--- config.mk ---
export PLATFORM = asap7
export DESIGN_NAME = stream_fifo
export DESIGN_NICKNAME = d
export VERILOG_FILES = /design/src/rtl/stream_fifo_pkg.sv /design/src/rtl/stream_fifo_regfile.sv /design/src/rtl/stream_fifo.sv
export SDC_FILE = /design/constraint.sdc
export NUM_CORES = 1
export LEC_CHECK = 0
export ABC_AREA = 1
export BUFFER_PORTS_ARGS = -buffer_cell BUFx4_ASAP7_75t_R
export CAP_MARGIN = 20
export CORE_MARGIN = 1
export CORE_UTILIZATION = 45
export CORNER = TC
export DETAILED_ROUTE_END_ITERATION = 10
export GPL_TIMING_DRIVEN = 0
export HOLD_SLACK_MARGIN = 2.0
export PLACE_DENSITY = 0.66
export SLEW_MARGIN = 20
export SYNTH_ARGS = -nofsm -noshare
export SYNTH_HDL_FRONTEND = slang
export SYNTH_HIERARCHICAL = 1
export SYNTH_MINIMUM_KEEP_SIZE = 0
export SYNTH_SLANG_ARGS = --single-unit
--- constraint.sdc ---
# times in ps, capacitances in fF
create_clock -name i_Clk -period 630 [get_ports i_Clk]
set_input_delay 126 -clock i_Clk [delete_from_list [all_inputs] [get_ports i_Clk]]
set_output_delay 126 -clock i_Clk [all_outputs]
set_load 10 [all_outputs]
--- src/rtl/stream_fifo_pkg.sv ---
// stream_fifo_pkg: shared sizing helpers, defaults and operation encoding for stream_fifo.
// Revision: 1.0
`default_nettype none

package stream_fifo_pkg;

  localparam int unsigned DEFAULT_WIDTH = 8;
  localparam int unsigned DEFAULT_DEPTH = 8;

  // Per-cycle accepted operation, encoded as {write_accepted, read_accepted}.
  typedef enum logic [1:0] {
    OP_IDLE  = 2'b00,
    OP_READ  = 2'b01,
    OP_WRITE = 2'b10,
    OP_BOTH  = 2'b11
  } fifo_op_e;

  // Ceiling log2 that never returns zero, so a vector sized by it always exists.
  function automatic int unsigned clog2_min1(input int unsigned value);
    int unsigned bits;
    bits = 0;
    while ((64'd1 << bits) < 64'(value)) bits++;
    return (bits == 0) ? 1 : bits;
  endfunction

endpackage

`default_nettype wire

--- src/rtl/stream_fifo_regfile.sv ---
// stream_fifo_regfile: storage array with one synchronous write port and one asynchronous read port.
// Revision: 1.0
`default_nettype none

module stream_fifo_regfile
  import stream_fifo_pkg::*;
#(
  parameter int unsigned WIDTH = DEFAULT_WIDTH,
  parameter int unsigned DEPTH = DEFAULT_DEPTH,
  localparam int unsigned AW = clog2_min1(DEPTH)
) (
  input  logic             i_Clk,
  input  logic             i_We,
  input  logic [AW-1:0]    i_Waddr,
  input  logic [WIDTH-1:0] i_Wdata,
  input  logic [AW-1:0]    i_Raddr,
  output logic [WIDTH-1:0] o_Rdata
);

  // Contents are deliberately not reset; the top gates the read path while empty.
  logic [WIDTH-1:0] mem_q [DEPTH];

  always_ff @(posedge i_Clk) begin
    if (i_We) begin
      mem_q[i_Waddr] <= i_Wdata;
    end
  end

  assign o_Rdata = mem_q[i_Raddr];

endmodule

`default_nettype wire

--- src/rtl/stream_fifo.sv ---
// stream_fifo: first-word fall-through circular FIFO with thresholds, flush and sticky error flags.
// Revision: 1.0
`default_nettype none

module stream_fifo
  import stream_fifo_pkg::*;
#(
  parameter int unsigned WIDTH    = DEFAULT_WIDTH,
  parameter int unsigned DEPTH    = DEFAULT_DEPTH,
  parameter int unsigned AF_LEVEL = 6,
  parameter int unsigned AE_LEVEL = 2,
  localparam int unsigned CW = clog2_min1(DEPTH + 1)
) (
  input  logic             i_Clk,
  input  logic             i_Rst_L,
  input  logic             i_Clear,
  input  logic             i_Wr_DV,
  input  logic [WIDTH-1:0] i_Wr_Data,
  input  logic             i_Rd_En,
  output logic [WIDTH-1:0] o_Rd_Data,
  output logic             o_Full,
  output logic             o_Empty,
  output logic             o_Almost_Full,
  output logic             o_Almost_Empty,
  output logic [CW-1:0]    o_Count,
  output logic             o_Overflow,
  output logic             o_Underflow
);

  localparam int unsigned    PW      = clog2_min1(DEPTH);
  localparam logic [CW-1:0]  C_DEPTH = CW'(DEPTH);
  localparam logic [CW-1:0]  C_AF    = CW'(AF_LEVEL);
  localparam logic [CW-1:0]  C_AE    = CW'(AE_LEVEL);
  localparam logic [PW-1:0]  C_LAST  = PW'(DEPTH - 1);

  logic [PW-1:0]    wr_ptr_q, wr_ptr_d;
  logic [PW-1:0]    rd_ptr_q, rd_ptr_d;
  logic [CW-1:0]    count_q, count_d;
  logic             overflow_q, overflow_d;
  logic             underflow_q, underflow_d;
  logic             w_empty, w_full, w_wr_acc, w_rd_acc;
  logic [WIDTH-1:0] w_rd_word;
  fifo_op_e         w_op;

  // Explicit wrap compare keeps non-power-of-two depths correct.
  function automatic logic [PW-1:0] ptr_next(input logic [PW-1:0] ptr);
    return (ptr == C_LAST) ? '0 : ptr + 1'b1;
  endfunction

  assign w_empty  = (count_q == '0);
  assign w_full   = (count_q == C_DEPTH);
  assign w_rd_acc = i_Rd_En && !w_empty && !i_Clear;
  // A full FIFO still takes a write when the head is popped in the same cycle.
  assign w_wr_acc = i_Wr_DV && !i_Clear && (!w_full || w_rd_acc);
  assign w_op     = fifo_op_e'({w_wr_acc, w_rd_acc});

  always_comb begin
    wr_ptr_d    = wr_ptr_q;
    rd_ptr_d    = rd_ptr_q;
    count_d     = count_q;
    overflow_d  = overflow_q;
    underflow_d = underflow_q;
    if (i_Clear) begin
      wr_ptr_d    = '0;
      rd_ptr_d    = '0;
      count_d     = '0;
      overflow_d  = 1'b0;
      underflow_d = 1'b0;
    end else begin
      if (w_wr_acc) wr_ptr_d = ptr_next(wr_ptr_q);
      if (w_rd_acc) rd_ptr_d = ptr_next(rd_ptr_q);
      case (w_op)
        OP_WRITE: count_d = count_q + 1'b1;
        OP_READ:  count_d = count_q - 1'b1;
        default:  count_d = count_q;
      endcase
      if (i_Wr_DV && !w_wr_acc) overflow_d = 1'b1;
      if (i_Rd_En && w_empty)   underflow_d = 1'b1;
    end
  end

  always_ff @(posedge i_Clk or negedge i_Rst_L) begin
    if (!i_Rst_L) begin
      wr_ptr_q    <= '0;
      rd_ptr_q    <= '0;
      count_q     <= '0;
      overflow_q  <= 1'b0;
      underflow_q <= 1'b0;
    end else begin
      wr_ptr_q    <= wr_ptr_d;
      rd_ptr_q    <= rd_ptr_d;
      count_q     <= count_d;
      overflow_q  <= overflow_d;
      underflow_q <= underflow_d;
    end
  end

  stream_fifo_regfile #(
    .WIDTH (WIDTH),
    .DEPTH (DEPTH)
  ) u_regfile (
    .i_Clk   (i_Clk),
    .i_We    (w_wr_acc),
    .i_Waddr (wr_ptr_q),
    .i_Wdata (i_Wr_Data),
    .i_Raddr (rd_ptr_q),
    .o_Rdata (w_rd_word)
  );

  assign o_Rd_Data      = w_empty ? '0 : w_rd_word;
  assign o_Full         = w_full;
  assign o_Empty        = w_empty;
  assign o_Almost_Full  = (count_q >= C_AF);
  assign o_Almost_Empty = (count_q <= C_AE);
  assign o_Count        = count_q;
  assign o_Overflow     = overflow_q;
  assign o_Underflow    = underflow_q;

endmodule

`default_nettype wire

==> results of run 1 <==
-- cell usage in the layout, fill, tap and decap left out, types with 2 or more instances in the layout --
master | synthesis | final
NAND2x2_ASAP7_75t_R | 9 | 9
OA21x2_ASAP7_75t_R | 34 | 34
NAND2x1_ASAP7_75t_R | 62 | 62
AO32x1_ASAP7_75t_R | 2 | 2
OAI21x1_ASAP7_75t_R | 42 | 42
TIEHIx1_ASAP7_75t_R | 1 | 12
NOR2x2_ASAP7_75t_R | 6 | 6
DFFASRHQNx1_ASAP7_75t_R | 12 | 12
BUFx4_ASAP7_75t_R | 0 | 37
AO21x1_ASAP7_75t_R | 31 | 31
AO21x2_ASAP7_75t_R | 6 | 6
BUFx4f_ASAP7_75t_R | 2 | 3
AND2x2_ASAP7_75t_R | 27 | 27
DFFHQNx1_ASAP7_75t_R | 64 | 64
BUFx24_ASAP7_75t_R | 0 | 2
NOR2x1_ASAP7_75t_R | 59 | 59
BUFx10_ASAP7_75t_R | 0 | 2
BUFx2_ASAP7_75t_R | 5 | 7
BUFx3_ASAP7_75t_R | 9 | 9
INVx2_ASAP7_75t_R | 8 | 8
AOI21x1_ASAP7_75t_R | 19 | 19
BUFx6f_ASAP7_75t_R | 6 | 6
INVx1_ASAP7_75t_R | 58 | 58
NAND3x1_ASAP7_75t_R | 4 | 4
OR2x2_ASAP7_75t_R | 16 | 16
XOR2x2_ASAP7_75t_R | 5 | 5
-- routing by layer --
layer,up-vias,track usage,wire length [um]
M4,39,0.0139,61
M2,2156,0.189,502
M3,151,0.132,478
M5,0,0.0302,38
M7,-,0,0
M1,1632,-,-
M6,0,0,0
-- worst paths after layout --
kind	to	slack (ps)	from	depth (start not counted)
worst min register to register	u_regfile/mem_q[2][3]	65	u_regfile/mem_q[2][3]	2
min in group i_Clk	u_regfile/mem_q[2][3]	65	u_regfile/mem_q[2][3]	2
max in group asynchronous	o_Count[3]	554	i_Rst_L	1
worst max-delay path	o_Rd_Data[7]	151	rd_ptr_q[0]	9
worst min-delay path	wr_ptr_q[1]	59	i_Rst_L	1
worst max register to register	u_regfile/mem_q[2][6]	295	o_Count[2]	9
-- cell type report --
| class | count | share of cell area |
|---|---|---|
| Sequential cell | 76 | 0.332 |
| Multi-Input combinational cell | 329 | 0.472 |
| Buffer | 22 | 0.0323 |
| Clock buffer | 16 | 0.0352 |
| Tap cell | 86 | 0.0358 |
| Timing Repair Buffer | 28 | 0.0408 |
| Inverter | 67 | 0.0446 |
| Tie cell | 12 | 0.00750 |
-- per-stage QoR --
step	power, mW	cells
after floorplan	0.531	506
after global placement	0.596	620
after detailed placement	0.598	620
after CTS	0.720	636
after global routing	0.741	636
final	0.716	636
-- sequential cells by signal (all words and copies together), names as in the netlist --
name and cells:
o_Underflow 1, u_regfile/mem_q 64, wr_ptr_q 3, rd_ptr_q 3, o_Overflow 1, o_Count 4
-- report_power, final --
group / total (mW) / switching (mW) / internal (mW)
registers: 0.207 / 0.0190 / 0.188
logic: 0.383 / 0.232 / 0.151
clock network: 0.126 / 0.0497 / 0.0763
total: 0.716 / 0.301 / 0.415
-- kinds of logic after synthesis --
kind of cell    Yosys count
compound gates          135
simple gates            187
fa+ha+maj                 1
other cells               1
buf+inv                  89
flops                    76
xor+xnor                  6
-- worst max-delay path: cells and delay by family (launching register included) --
family                 cells  cell delay [ps]
AO/OA/AOI/OAI              1               15
flip-flops                 1               72
buffers and inverters      4              127
AND/OR/NAND/NOR            4               73
==> run summary, run 1 <==
Ranking of synthesized cells by area: DFFHQNx1_ASAP7_75t_R (30%), NAND2x1_ASAP7_75t_R (8.8%), NOR2x1_ASAP7_75t_R (8.4%)
Maximum number of pins on one net before global-route repair: 13
Final Core Density: 0.517
Area share of the largest cell type after synthesis: 0.302
Maximum count of clock buffers along a single path: 2
Largest family of logic cells by synthesized area: simple AND/OR/NAND/NOR gates
Clock Pin Slew Worst Setup and Hold Paths: 24 ps
Area of the multi-input gates: 33.1 um^2
Slowest stage delay, CP: 72 ps
Vias per inst: 6.25
DRC Markers: 0
RSZ-0062 raised after global routing: no
Die X: 13.7 um
Global-route wire length before repair: 1.79 mm
Remaining global-route overflow: 0
Vias after detailed routing: 3,978
Average footprint of a synthesized cell: 0.125 um^2
Most used standard cells in the synthesized netlist: DFFHQNx1_ASAP7_75t_R (64), NAND2x1_ASAP7_75t_R (62), NOR2x1_ASAP7_75t_R (59)
Share of synthesized area occupied by flip-flops and latches: 0.376
Per-cell routed wire length: 1.70 um
Cell mode on critical path: AND2x2_ASAP7_75t_R
Final clock skew: 3.52 ps
Fill cell total of the finished layout: 729
Setup repair bufs after CTS: 0
Hold buffer count at CTS: 0
Num ports: 31
Maximum capacitance violations: 0
Total iterations of the first detailed-routing run: 3
Setup slack at placement: 221 ps
Number of synthesized register bits: 76
Post-synthesis cell type with the largest combined area: DFFHQNx1_ASAP7_75t_R
Crit path DAT: 353 ps
Post-synthesis adder-cell area fraction: 0.00331
Power density of the placed cells: 10,200 nW/um^2
Depth of the CTS H-tree: 3
Ys flop type: DFFHQNx1_ASAP7_75t_R
Count of endpoints failing hold in the final timing report: 0
Startpoint class of the critical path: register
Die span in y: 13.7 um
TritonCTS clock tree: built
Status: finished clean
Number of warnings issued by yosys: 33
Relative max-transition margin: 0.658
Routability congestion estimate: 0.596
HPWL after detailed placement: 881 um
Fraction of final layout cells sized beyond drive strength 1: 0.327
Area of all sequential standard cells: 23.2 um^2
Post-route ant nets: 0
Final non-filler cell area: 70.0 um^2
Xor-xnor portion of the synthesized cell area: 0.0156
Fraction of the cycle the final worst path needs: 0.761
Synth async-reset ratio: 0.158
Worst path setup slack after routing: 151 ps
Clock Root Buffer: BUFx4_ASAP7_75t_R
Placeable core region: 135 um^2
Post-route minimum period: 479 ps
Initial drt markers: 50
Worst Setup Path Type: reg2out
Post-synthesis cell area: 61.7 um^2
Die area: 188 um^2
Fin. max-slew vios: 0
Total routing resource utilization after global routing: 0.0743
Number of clock buffers inserted by TritonCTS: 9
Library cell contributing the largest single delay on the critical path: DFFASRHQNx1_ASAP7_75t_R
Num rows: 43
Required time of the worst setup path: 504 ps
Cell Area, Placed: 67.5 um^2
Critical path endpoint category: output pin
Number of distinct standard cells referenced by the synthesized netlist: 31
Synth Instances: 495
Worst Hold Slack: 59.3 ps
Transition time of the tightest slew-check pin: 109 ps
Synth-to-Final Area Change: 13.5%
Port buffer count: 28
Count of inserted antenna diode cells: 0
Aggregate negative setup slack: 0 ps
Fraction of the mapped netlist area in compound gates: 0.231
Number of setup violations in the final report: 0
Highest net fanout along the worst path: 10
Worst voltage drop across the vdd grid: 4040 uV
Initial standard-cell utilization of the core: 0.456
NumNets Final: 559
Routed wire length: 1.08 mm
Most frequent cell after synthesis: DFFHQNx1_ASAP7_75t_R
Clock network latency to the later pin of the worst-skew pair: 63 ps
Standby leakage power: 64.4 nW
Ordered list of cells on the worst path: INVx1 > BUFx3 > BUFx2 > AND2x2 > NOR2x1 > OAI21x1 > NAND2x1 > AND2x2 > BUFx4
Number of cells upsized or downsized after cts: 0
Clock Sink Count: 76
Type of the most critical hold path: in2async
Simple-gate share of the synthesized area: 0.286
Vias in the first global route: 3,676
Max Clock Freq: 2090 MHz
Power figures use the tool's default switching activity.
==> run 2, diff against run 1 <==
--- a/config.mk
+++ b/config.mk
@@ -14,7 +14,7 @@
 export DETAILED_ROUTE_END_ITERATION = 10
 export GPL_TIMING_DRIVEN = 0
 export HOLD_SLACK_MARGIN = 2.0
-export PLACE_DENSITY = 0.66
+export PLACE_DENSITY = 0.69
 export SLEW_MARGIN = 20
 export SYNTH_ARGS = -nofsm -noshare
 export SYNTH_HDL_FRONTEND = slang
==> constraint.sdc (replaced) <==
# times in ps, capacitances in fF
create_clock -name i_Clk -period 440 [get_ports i_Clk]
set_input_delay 88 -clock i_Clk [delete_from_list [all_inputs] [get_ports i_Clk]]
set_output_delay 88 -clock i_Clk [all_outputs]
set_load 10 [all_outputs]
==> run 2 against run 1 <==
Effect of this change: clock power grew 5%; utilization fell by 0.19 points; die area stayed put; cell area decreased by 0.37%; non-clock buffer count up 4; largest power group unchanged.
==> run summary, run 2 (synthesized netlist as in run 1, its figures left out) <==
Ordered list of cells on the worst path: INVx1 > BUFx4f > INVx1 > OAI21x1 > NAND2x1 > AND2x2 > BUFx4
Largest register by flop count: u_regfile/mem_q
Maximum count of clock buffers along a single path: 2 (unchanged)
Num rows: 43 (unchanged)
Vias in the first global route: 3,825 (+4.1%)
Library cell contributing the largest single delay on the critical path: INVx1_ASAP7_75t_R
Count of inserted antenna diode cells: 0 (unchanged)
Number of clock buffers inserted by TritonCTS: 9 (unchanged)
Cell Area, Placed: 67.5 um^2 (unchanged)
Fill cell total of the finished layout: 725 (-0.55%)
Worst voltage drop across the vdd grid: 5280 uV (+31%)
Area of all sequential standard cells: 23.2 um^2 (unchanged)
Fraction of final layout cells sized beyond drive strength 1: 0.332 (+0.00486)
Status: finished clean
Count of cells along the worst register-to-register path: 9 (unchanged)
NumNets Final: 563 (+0.72%)
Vias after detailed routing: 3,921 (-1.4%)
Global-route wire length before repair: 1.79 mm (+0.34%)
Port buffer count: 28 (unchanged)
Slowest stage delay, CP: 58 ps (-14 ps)
Area of the multi-input gates: 33.1 um^2 (unchanged)
Most used cells in the layout excluding fill and tap cells: DFFHQNx1_ASAP7_75t_R (64), NAND2x1_ASAP7_75t_R (62), NOR2x1_ASAP7_75t_R (59), INVx1_ASAP7_75t_R (58), OAI21x1_ASAP7_75t_R (42)
Num ports: 31 (unchanged)
Total routing resource utilization after global routing: 0.0740 (-0.000305)
Crit path DAT: 336 ps (-18 ps)
Cell mode on critical path: INVx1_ASAP7_75t_R
Critical path endpoint category: output pin
Type of the most critical hold path: in2async
Largest register FFs: 64 (unchanged)
Remaining global-route overflow: 0 (unchanged)
Die X: 13.7 um (unchanged)
Vias per inst: 6.13 (-2.0%)
Final clock skew: 3.94 ps (+0.425 ps)
Standby leakage power: 64.1 nW (-0.47%)
DRC Markers: 0 (unchanged)
Setup slack at placement: 65.2 ps (-156 ps)
Number of cells after detailed placement: 620 (unchanged)
Most frequent standard cell in the layout excluding fill and tap cells: DFFHQNx1_ASAP7_75t_R
Number of setup violations in the final report: 0 (unchanged)
Required time of the worst setup path: 352 ps (-152 ps)
Initial standard-cell utilization of the core: 0.456 (unchanged)
Die span in y: 13.7 um (unchanged)
Cell family with most CP delay: buffers and inverters
HPWL after detailed placement: 884 um (+0.27%)
Transition time of the tightest slew-check pin: 107 ps (-2.15 ps)
Routability congestion estimate: 0.569 (-4.5%)
TritonCTS clock tree: built
Clock Root Buffer: BUFx4_ASAP7_75t_R
RSZ-0062 raised after global routing: no
Fraction of the cycle the final worst path needs: 0.963
Aggregate negative setup slack: 0 ps (unchanged)
Placeable core region: 135 um^2 (unchanged)
Synth-to-Final Area Change: 13.0%
Depth of the CTS H-tree: 3 (unchanged)
Maximum capacitance violations: 0 (unchanged)
Max Clock Freq: 2360 MHz
Capturing point of the worst reg2reg path: u_regfile/mem_q[2][6]
Final non-filler cell area: 69.8 um^2 (-0.37%)
Startpoint class of the critical path: register
Total iterations of the first detailed-routing run: 3 (unchanged)
Count of endpoints failing hold in the final timing report: 0 (unchanged)
Post-route ant nets: 0 (unchanged)
Routed wire length: 1.08 mm (-0.28%)
Initial drt markers: 41 (-18%)
Per-cell routed wire length: 1.68 um (-0.90%)
Worst path setup slack after routing: 16.3 ps (-134 ps)
Clock network latency to the later pin of the worst-skew pair: 64 ps (about the same)
Fin. max-slew vios: 0 (unchanged)
Die area: 188 um^2 (unchanged)
Final Instance Count excl. Fillers: 640 (+0.63%)
Final Core Density: 0.515 (-0.00194)
Highest net fanout along the worst path: 9 (-1)
Worst Setup Path Type: reg2out
Maximum number of pins on one net before global-route repair: 13 (unchanged)
Buffer and inverter count on the worst path: 4 (unchanged)
Worst reg-to-reg setup slack: 104 ps (-191 ps)
Clock Pin Slew Worst Setup and Hold Paths: 24 ps (about the same)
Relative max-transition margin: 0.665 (+0.00671)
Power density of the placed cells: 14,200 nW/um^2 (+38%)
R2r startpoint: o_Count[2]
Post-route minimum period: 424 ps
Clock Sink Count: 76 (unchanged)
[run 2: changes by cell type in the layout (fill, tap and decap cells not counted)]
| cell | before | now |
|---|---|---|
| BUFx10_ASAP7_75t_R | 2 | 1 |
| BUFx24_ASAP7_75t_R | 2 | 0 |
| BUFx2_ASAP7_75t_R | 7 | 2 |
| INVx3_ASAP7_75t_R | 0 | 3 |
| BUFx3_ASAP7_75t_R | 9 | 13 |
| BUFx4f_ASAP7_75t_R | 3 | 7 |
| BUFx6f_ASAP7_75t_R | 6 | 7 |
[run 2: metrics by stage]
step	total power [mW]	hold WS [ps]
floorplan	0.760	63.4
global route	1.02	16.1
global placement	0.853	64.9
detailed placement	0.857	64.8
finish	0.987	21.0
CTS	0.985	19.5
[run 2: layout make-up]
type,instances,share of cell area
multi-input cells,329,0.474
tie cells,12,0.00753
clock buffers,13,0.0211
well taps,86,0.0360
plain buffers,22,0.0347
inverters,67,0.0447
repair buffers,32,0.0460
clock inverters,3,0.00314
flip-flops and latches,76,0.333
[run 2: repair_timing]
| item | 4_1_cts | 5_1_grt |
|---|---|---|
| hold buffers | 0 | 0 |
| gates resized for setup | 0 | 6 |
| setup buffers | 1 | 3 |
| setup endpoints to repair | 8 | 8 |
[run 2: worst register-to-register path, stage by stage, from the launching register on]
cell                     delay [ps]
DFFASRHQNx1_ASAP7_75t_R          84
NAND2x1_ASAP7_75t_R              37
NOR2x2_ASAP7_75t_R               21
AOI21x1_ASAP7_75t_R              34
INVx2_ASAP7_75t_R                18
NOR2x2_ASAP7_75t_R               27
NAND2x2_ASAP7_75t_R              29
BUFx4f_ASAP7_75t_R               37
NAND2x1_ASAP7_75t_R              14
OA21x2_ASAP7_75t_R               23
[run 2: worst max-delay path by stage]
stage | startpoint | to | cells after the start
5_1_grt | rd_ptr_q[2] | o_Rd_Data[1] | 7
3_5_place_dp | rd_ptr_q[0] | o_Rd_Data[2] | 9
6_report | rd_ptr_q[2] | o_Rd_Data[2] | 7
2_1_floorplan | o_Count[0] | o_Rd_Data[0] | 4
4_1_cts | rd_ptr_q[1] | o_Rd_Data[4] | 9
3_3_place_gp | rd_ptr_q[0] | o_Rd_Data[2] | 9
[run 2: power breakdown]
| group | total [mW] | switching (mW) | internal, mW |
|---|---|---|---|
| logic | 0.560 | 0.336 | 0.224 |
| registers | 0.296 | 0.0264 | 0.269 |
| clock network | 0.132 | 0.0702 | 0.0613 |
| total | 0.987 | 0.433 | 0.554 |
[run 2: layer usage]
| metal | track usage | vias to the layer above | routed length [um] |
|---|---|---|---|
| M4 | 0.0164 | 36 | 58 |
| M5 | 0.0308 | 0 | 37 |
| M3 | 0.135 | 123 | 492 |
| M1 | - | 1640 | - |
| M6 | 0 | 0 | 0 |
| M7 | 0 | - | 0 |
| M2 | 0.181 | 2122 | 490 |
==> run 3, diff against run 2 <==
--- a/config.mk
+++ b/config.mk
@@ -18,6 +18,4 @@
 export SLEW_MARGIN = 20
 export SYNTH_ARGS = -nofsm -noshare
 export SYNTH_HDL_FRONTEND = slang
-export SYNTH_HIERARCHICAL = 1
-export SYNTH_MINIMUM_KEEP_SIZE = 0
 export SYNTH_SLANG_ARGS = --single-unit
==> run 3 against run 2 <==
Effect of this change: die area is 2.7% lower; critical path depth stayed put; synthesized cell count is 4.6% lower; wire length is 12% higher; register-to-register slack worse by 16 ps; clock skew is 0.10 ps higher; via count is 7.6% higher; final cell count is 4.2% lower; total power is 3.5% higher; clock power is 15% higher; worst setup slack better by 2.4 ps; critical path type unchanged.
==> run summary, run 3 <==
Depth of the CTS H-tree: 3 (unchanged)
Total routing resource utilization after global routing: 0.0855 (+0.0114)
Ranking of synthesized cells by area: DFFHQNx1_ASAP7_75t_R (31%), NAND2x1_ASAP7_75t_R (13%), OAI21x1_ASAP7_75t_R (9.8%)
Maximum count of clock buffers along a single path: 2 (unchanged)
Post-route minimum period: 421 ps (-2.44 ps)
Max Clock Freq: 2370 MHz (+0.58%)
Number of warnings issued by yosys: 1 (-97%)
Startpoint class of the critical path: register
Synth async-reset ratio: 0.158 (unchanged)
Synth Instances: 472 (-4.6%)
RSZ-0062 raised after global routing: no
NumNets Final: 538 (-4.4%)
Die X: 13.5 um (-1.4%)
Capturing point of the worst reg2reg path: u_regfile.mem_q[5][6]
Crit path DAT: 333 ps (-2 ps)
Per-cell routed wire length: 1.97 um (+17%)
Fraction of final layout cells sized beyond drive strength 1: 0.195 (-0.137)
Worst reg-to-reg setup slack: 88 ps (-16 ps)
Post-synthesis cell area: 59.7 um^2 (-3.2%)
Type of the most critical hold path: in2async
Clock Root Buffer: BUFx4_ASAP7_75t_R
Number of cells after detailed placement: 596 (-3.9%)
Fraction of the cycle the final worst path needs: 0.957 (-0.00555)
Clock Sink Count: 76 (unchanged)
Maximum number of pins on one net before global-route repair: 15 (+2)
Final Core Density: 0.523 (+0.00818)
Worst Setup Path Type: reg2out
Die area: 183 um^2 (-2.7%)
Routed wire length: 1.21 mm (+12%)
Status: finished clean
Worst Hold Slack: 19.2 ps (-1.86 ps)
Critical path endpoint category: output pin
Port buffer count: 29 (+3.6%)
Num ports: 31 (unchanged)
Most frequent standard cell in the layout excluding fill and tap cells: NAND2x1_ASAP7_75t_R
Area of the multi-input gates: 31.8 um^2 (-4.0%)
Pwr Total: 1.02 mW (+3.5%)
Average footprint of a synthesized cell: 0.127 um^2 (+1.6%)
Global-route wire length before repair: 1.94 mm (+8.3%)
Final Instance Count excl. Fillers: 613 (-4.2%)
Most frequent cell after synthesis: NAND2x1_ASAP7_75t_R
Number of setup violations in the final report: 0 (unchanged)
Aggregate negative setup slack: 0 ps (unchanged)
Vias after detailed routing: 4,219 (+7.6%)
Post-synthesis cell type with the largest combined area: DFFHQNx1_ASAP7_75t_R
Number of clock buffers inserted by TritonCTS: 9 (unchanged)
Highest net fanout along the worst path: 10 (+1)
Ys flop type: DFFHQNx1_ASAP7_75t_R
Vias in the first global route: 3,935 (+2.9%)
HPWL after detailed placement: 925 um (+4.7%)
Area share of the largest cell type after synthesis: 0.312 (+0.00989)
Worst path setup slack after routing: 18.7 ps (+2.44 ps)
Worst setup endpoint: o_Rd_Data[4]
Area of all sequential standard cells: 23.2 um^2 (unchanged)
Number of synthesized register bits: 76 (unchanged)
Clock network latency to the later pin of the worst-skew pair: 65 ps (about the same)
Count of inserted antenna diode cells: 0 (unchanged)
Final non-filler cell area: 67.9 um^2 (-2.6%)
Hold buffer count at CTS: 0 (unchanged)
R2r startpoint: o_Count[2]
Setup slack at placement: 56.7 ps (-8.55 ps)
Placeable core region: 130 um^2 (-4.1%)
Transition time of the tightest slew-check pin: 111 ps (+3.30 ps)
Count of endpoints failing hold in the final timing report: 0 (unchanged)
Initial drt markers: 61 (+49%)
Num rows: 42 (-2.3%)
Number of distinct standard cells referenced by the synthesized netlist: 29 (-6.5%)
Cell Area, Placed: 65.7 um^2 (-2.8%)
Required time of the worst setup path: 352 ps (about the same)
Fill cell total of the finished layout: 680 (-6.2%)
Share of synthesized area occupied by flip-flops and latches: 0.388 (+0.0123)
Total iterations of the first detailed-routing run: 4 (+1)
Standby leakage power: 56.8 nW (-11%)
Post-route ant nets: 0 (unchanged)
Die span in y: 13.5 um (-1.4%)
Routability congestion estimate: 0.544 (-4.4%)
Final clock skew: 4.04 ps (+0.0996 ps)
Largest register by flop count: u_regfile.mem_q
TritonCTS clock tree: built
Clock Pin Slew Worst Setup and Hold Paths: 26 ps (+2 ps)
Remaining global-route overflow: 0 (unchanged)
Maximum capacitance violations: 0 (unchanged)
Fin. max-slew vios: 0 (unchanged)
Vias per inst: 6.88 (+12%)
Power density of the placed cells: 15,000 nW/um^2 (+6.2%)
Most used cells in the layout excluding fill and tap cells: NAND2x1_ASAP7_75t_R (86), DFFHQNx1_ASAP7_75t_R (64), AO21x1_ASAP7_75t_R (59), INVx1_ASAP7_75t_R (55), OAI21x1_ASAP7_75t_R (50)
Count of cells along the worst register-to-register path: 8 (-1)
Most used standard cells in the synthesized netlist: NAND2x1_ASAP7_75t_R (86), DFFHQNx1_ASAP7_75t_R (64), AO21x1_ASAP7_75t_R (59)
Relative max-transition margin: 0.654 (-0.0103)
DRC Markers: 0 (unchanged)
Initial standard-cell utilization of the core: 0.460 (+0.00460)
Synth-to-Final Area Change: 13.7%
Largest register FFs: 64 (unchanged)
Launch point of the worst path: rd_ptr_q[0]
Worst voltage drop across the vdd grid: 3750 uV (-29%)
==> run 3: worst max-delay path: stages, from the launching register on <==
cell                     delay, ps
DFFASRHQNx1_ASAP7_75t_R         71
INVx1_ASAP7_75t_R               29
NOR2x2_ASAP7_75t_R              26
BUFx4f_ASAP7_75t_R              33
NAND2x1_ASAP7_75t_R             15
AND3x1_ASAP7_75t_R              28
AOI221x1_ASAP7_75t_R            21
BUFx4_ASAP7_75t_R               42
==> run 3: cell families after synthesis <==
family / after synthesis / synth area share
buffers and inverters: 85 / 0.0813
AOI/OAI and AO/OA: 134 / 0.253
xor gates and xnor gates: 5 / 0.0134
DFF: 76 / 0.388
adders and majority gates: 1 / 0.00342
and+or+nand+nor: 170 / 0.260
other: 1 / 0.000732
==> run 3: what timing repair did <==
action | 4_1_cts | 5_1_grt
hold endpoints to repair | 0 | 0
gates cloned | 0 | 0
gates resized for setup | 5 | 3
setup endpoints to repair | 4 | 7
setup buffers | 1 | 0
==> run 3: layer usage <==
layer / vias up / wire [um] / GRT usage / share of wire
M1: 1651 / - / - / -
M2: 2322 / 500 / 0.206 / 0.41
M3: 211 / 575 / 0.164 / 0.48
M4: 35 / 91 / 0.0157 / 0.075
M5: 0 / 40 / 0.0319 / 0.033
M6: 0 / 0 / 0 / 0
M7: - / 0 / 0 / 0
==> run 3: power by group <==
group          total, mW  switching [mW]  internal, mW  leakage [nW]
Combinational      0.509           0.312         0.196          38.1
Sequential         0.361          0.0468         0.315          16.2
Clock              0.152          0.0812        0.0703          2.54
Total               1.02           0.440         0.581          56.8
==> run 3: cell type report <==
class	instances	share of cell area
clock buffer	11	0.0217
sequential	76	0.342
tap	84	0.0361
clock inverter	5	0.00730
tie	12	0.00773
multi-input combinational	310	0.467
buffer	25	0.0331
timing repair buffer	30	0.0449
inverter	60	0.0401
==> run 3: how the worst min path moves through the flow <==
stage                               start                     to  cells past startpoint
floorplan           u_regfile.mem_q[1][5]  u_regfile.mem_q[1][5]                      1
global placement    u_regfile.mem_q[4][5]  u_regfile.mem_q[4][5]                      1
detailed placement  u_regfile.mem_q[5][3]  u_regfile.mem_q[5][3]                      1
CTS                               i_Rst_L            o_Underflow                      1
global route                      i_Rst_L            o_Underflow                      1
finish                            i_Rst_L            o_Underflow                      1
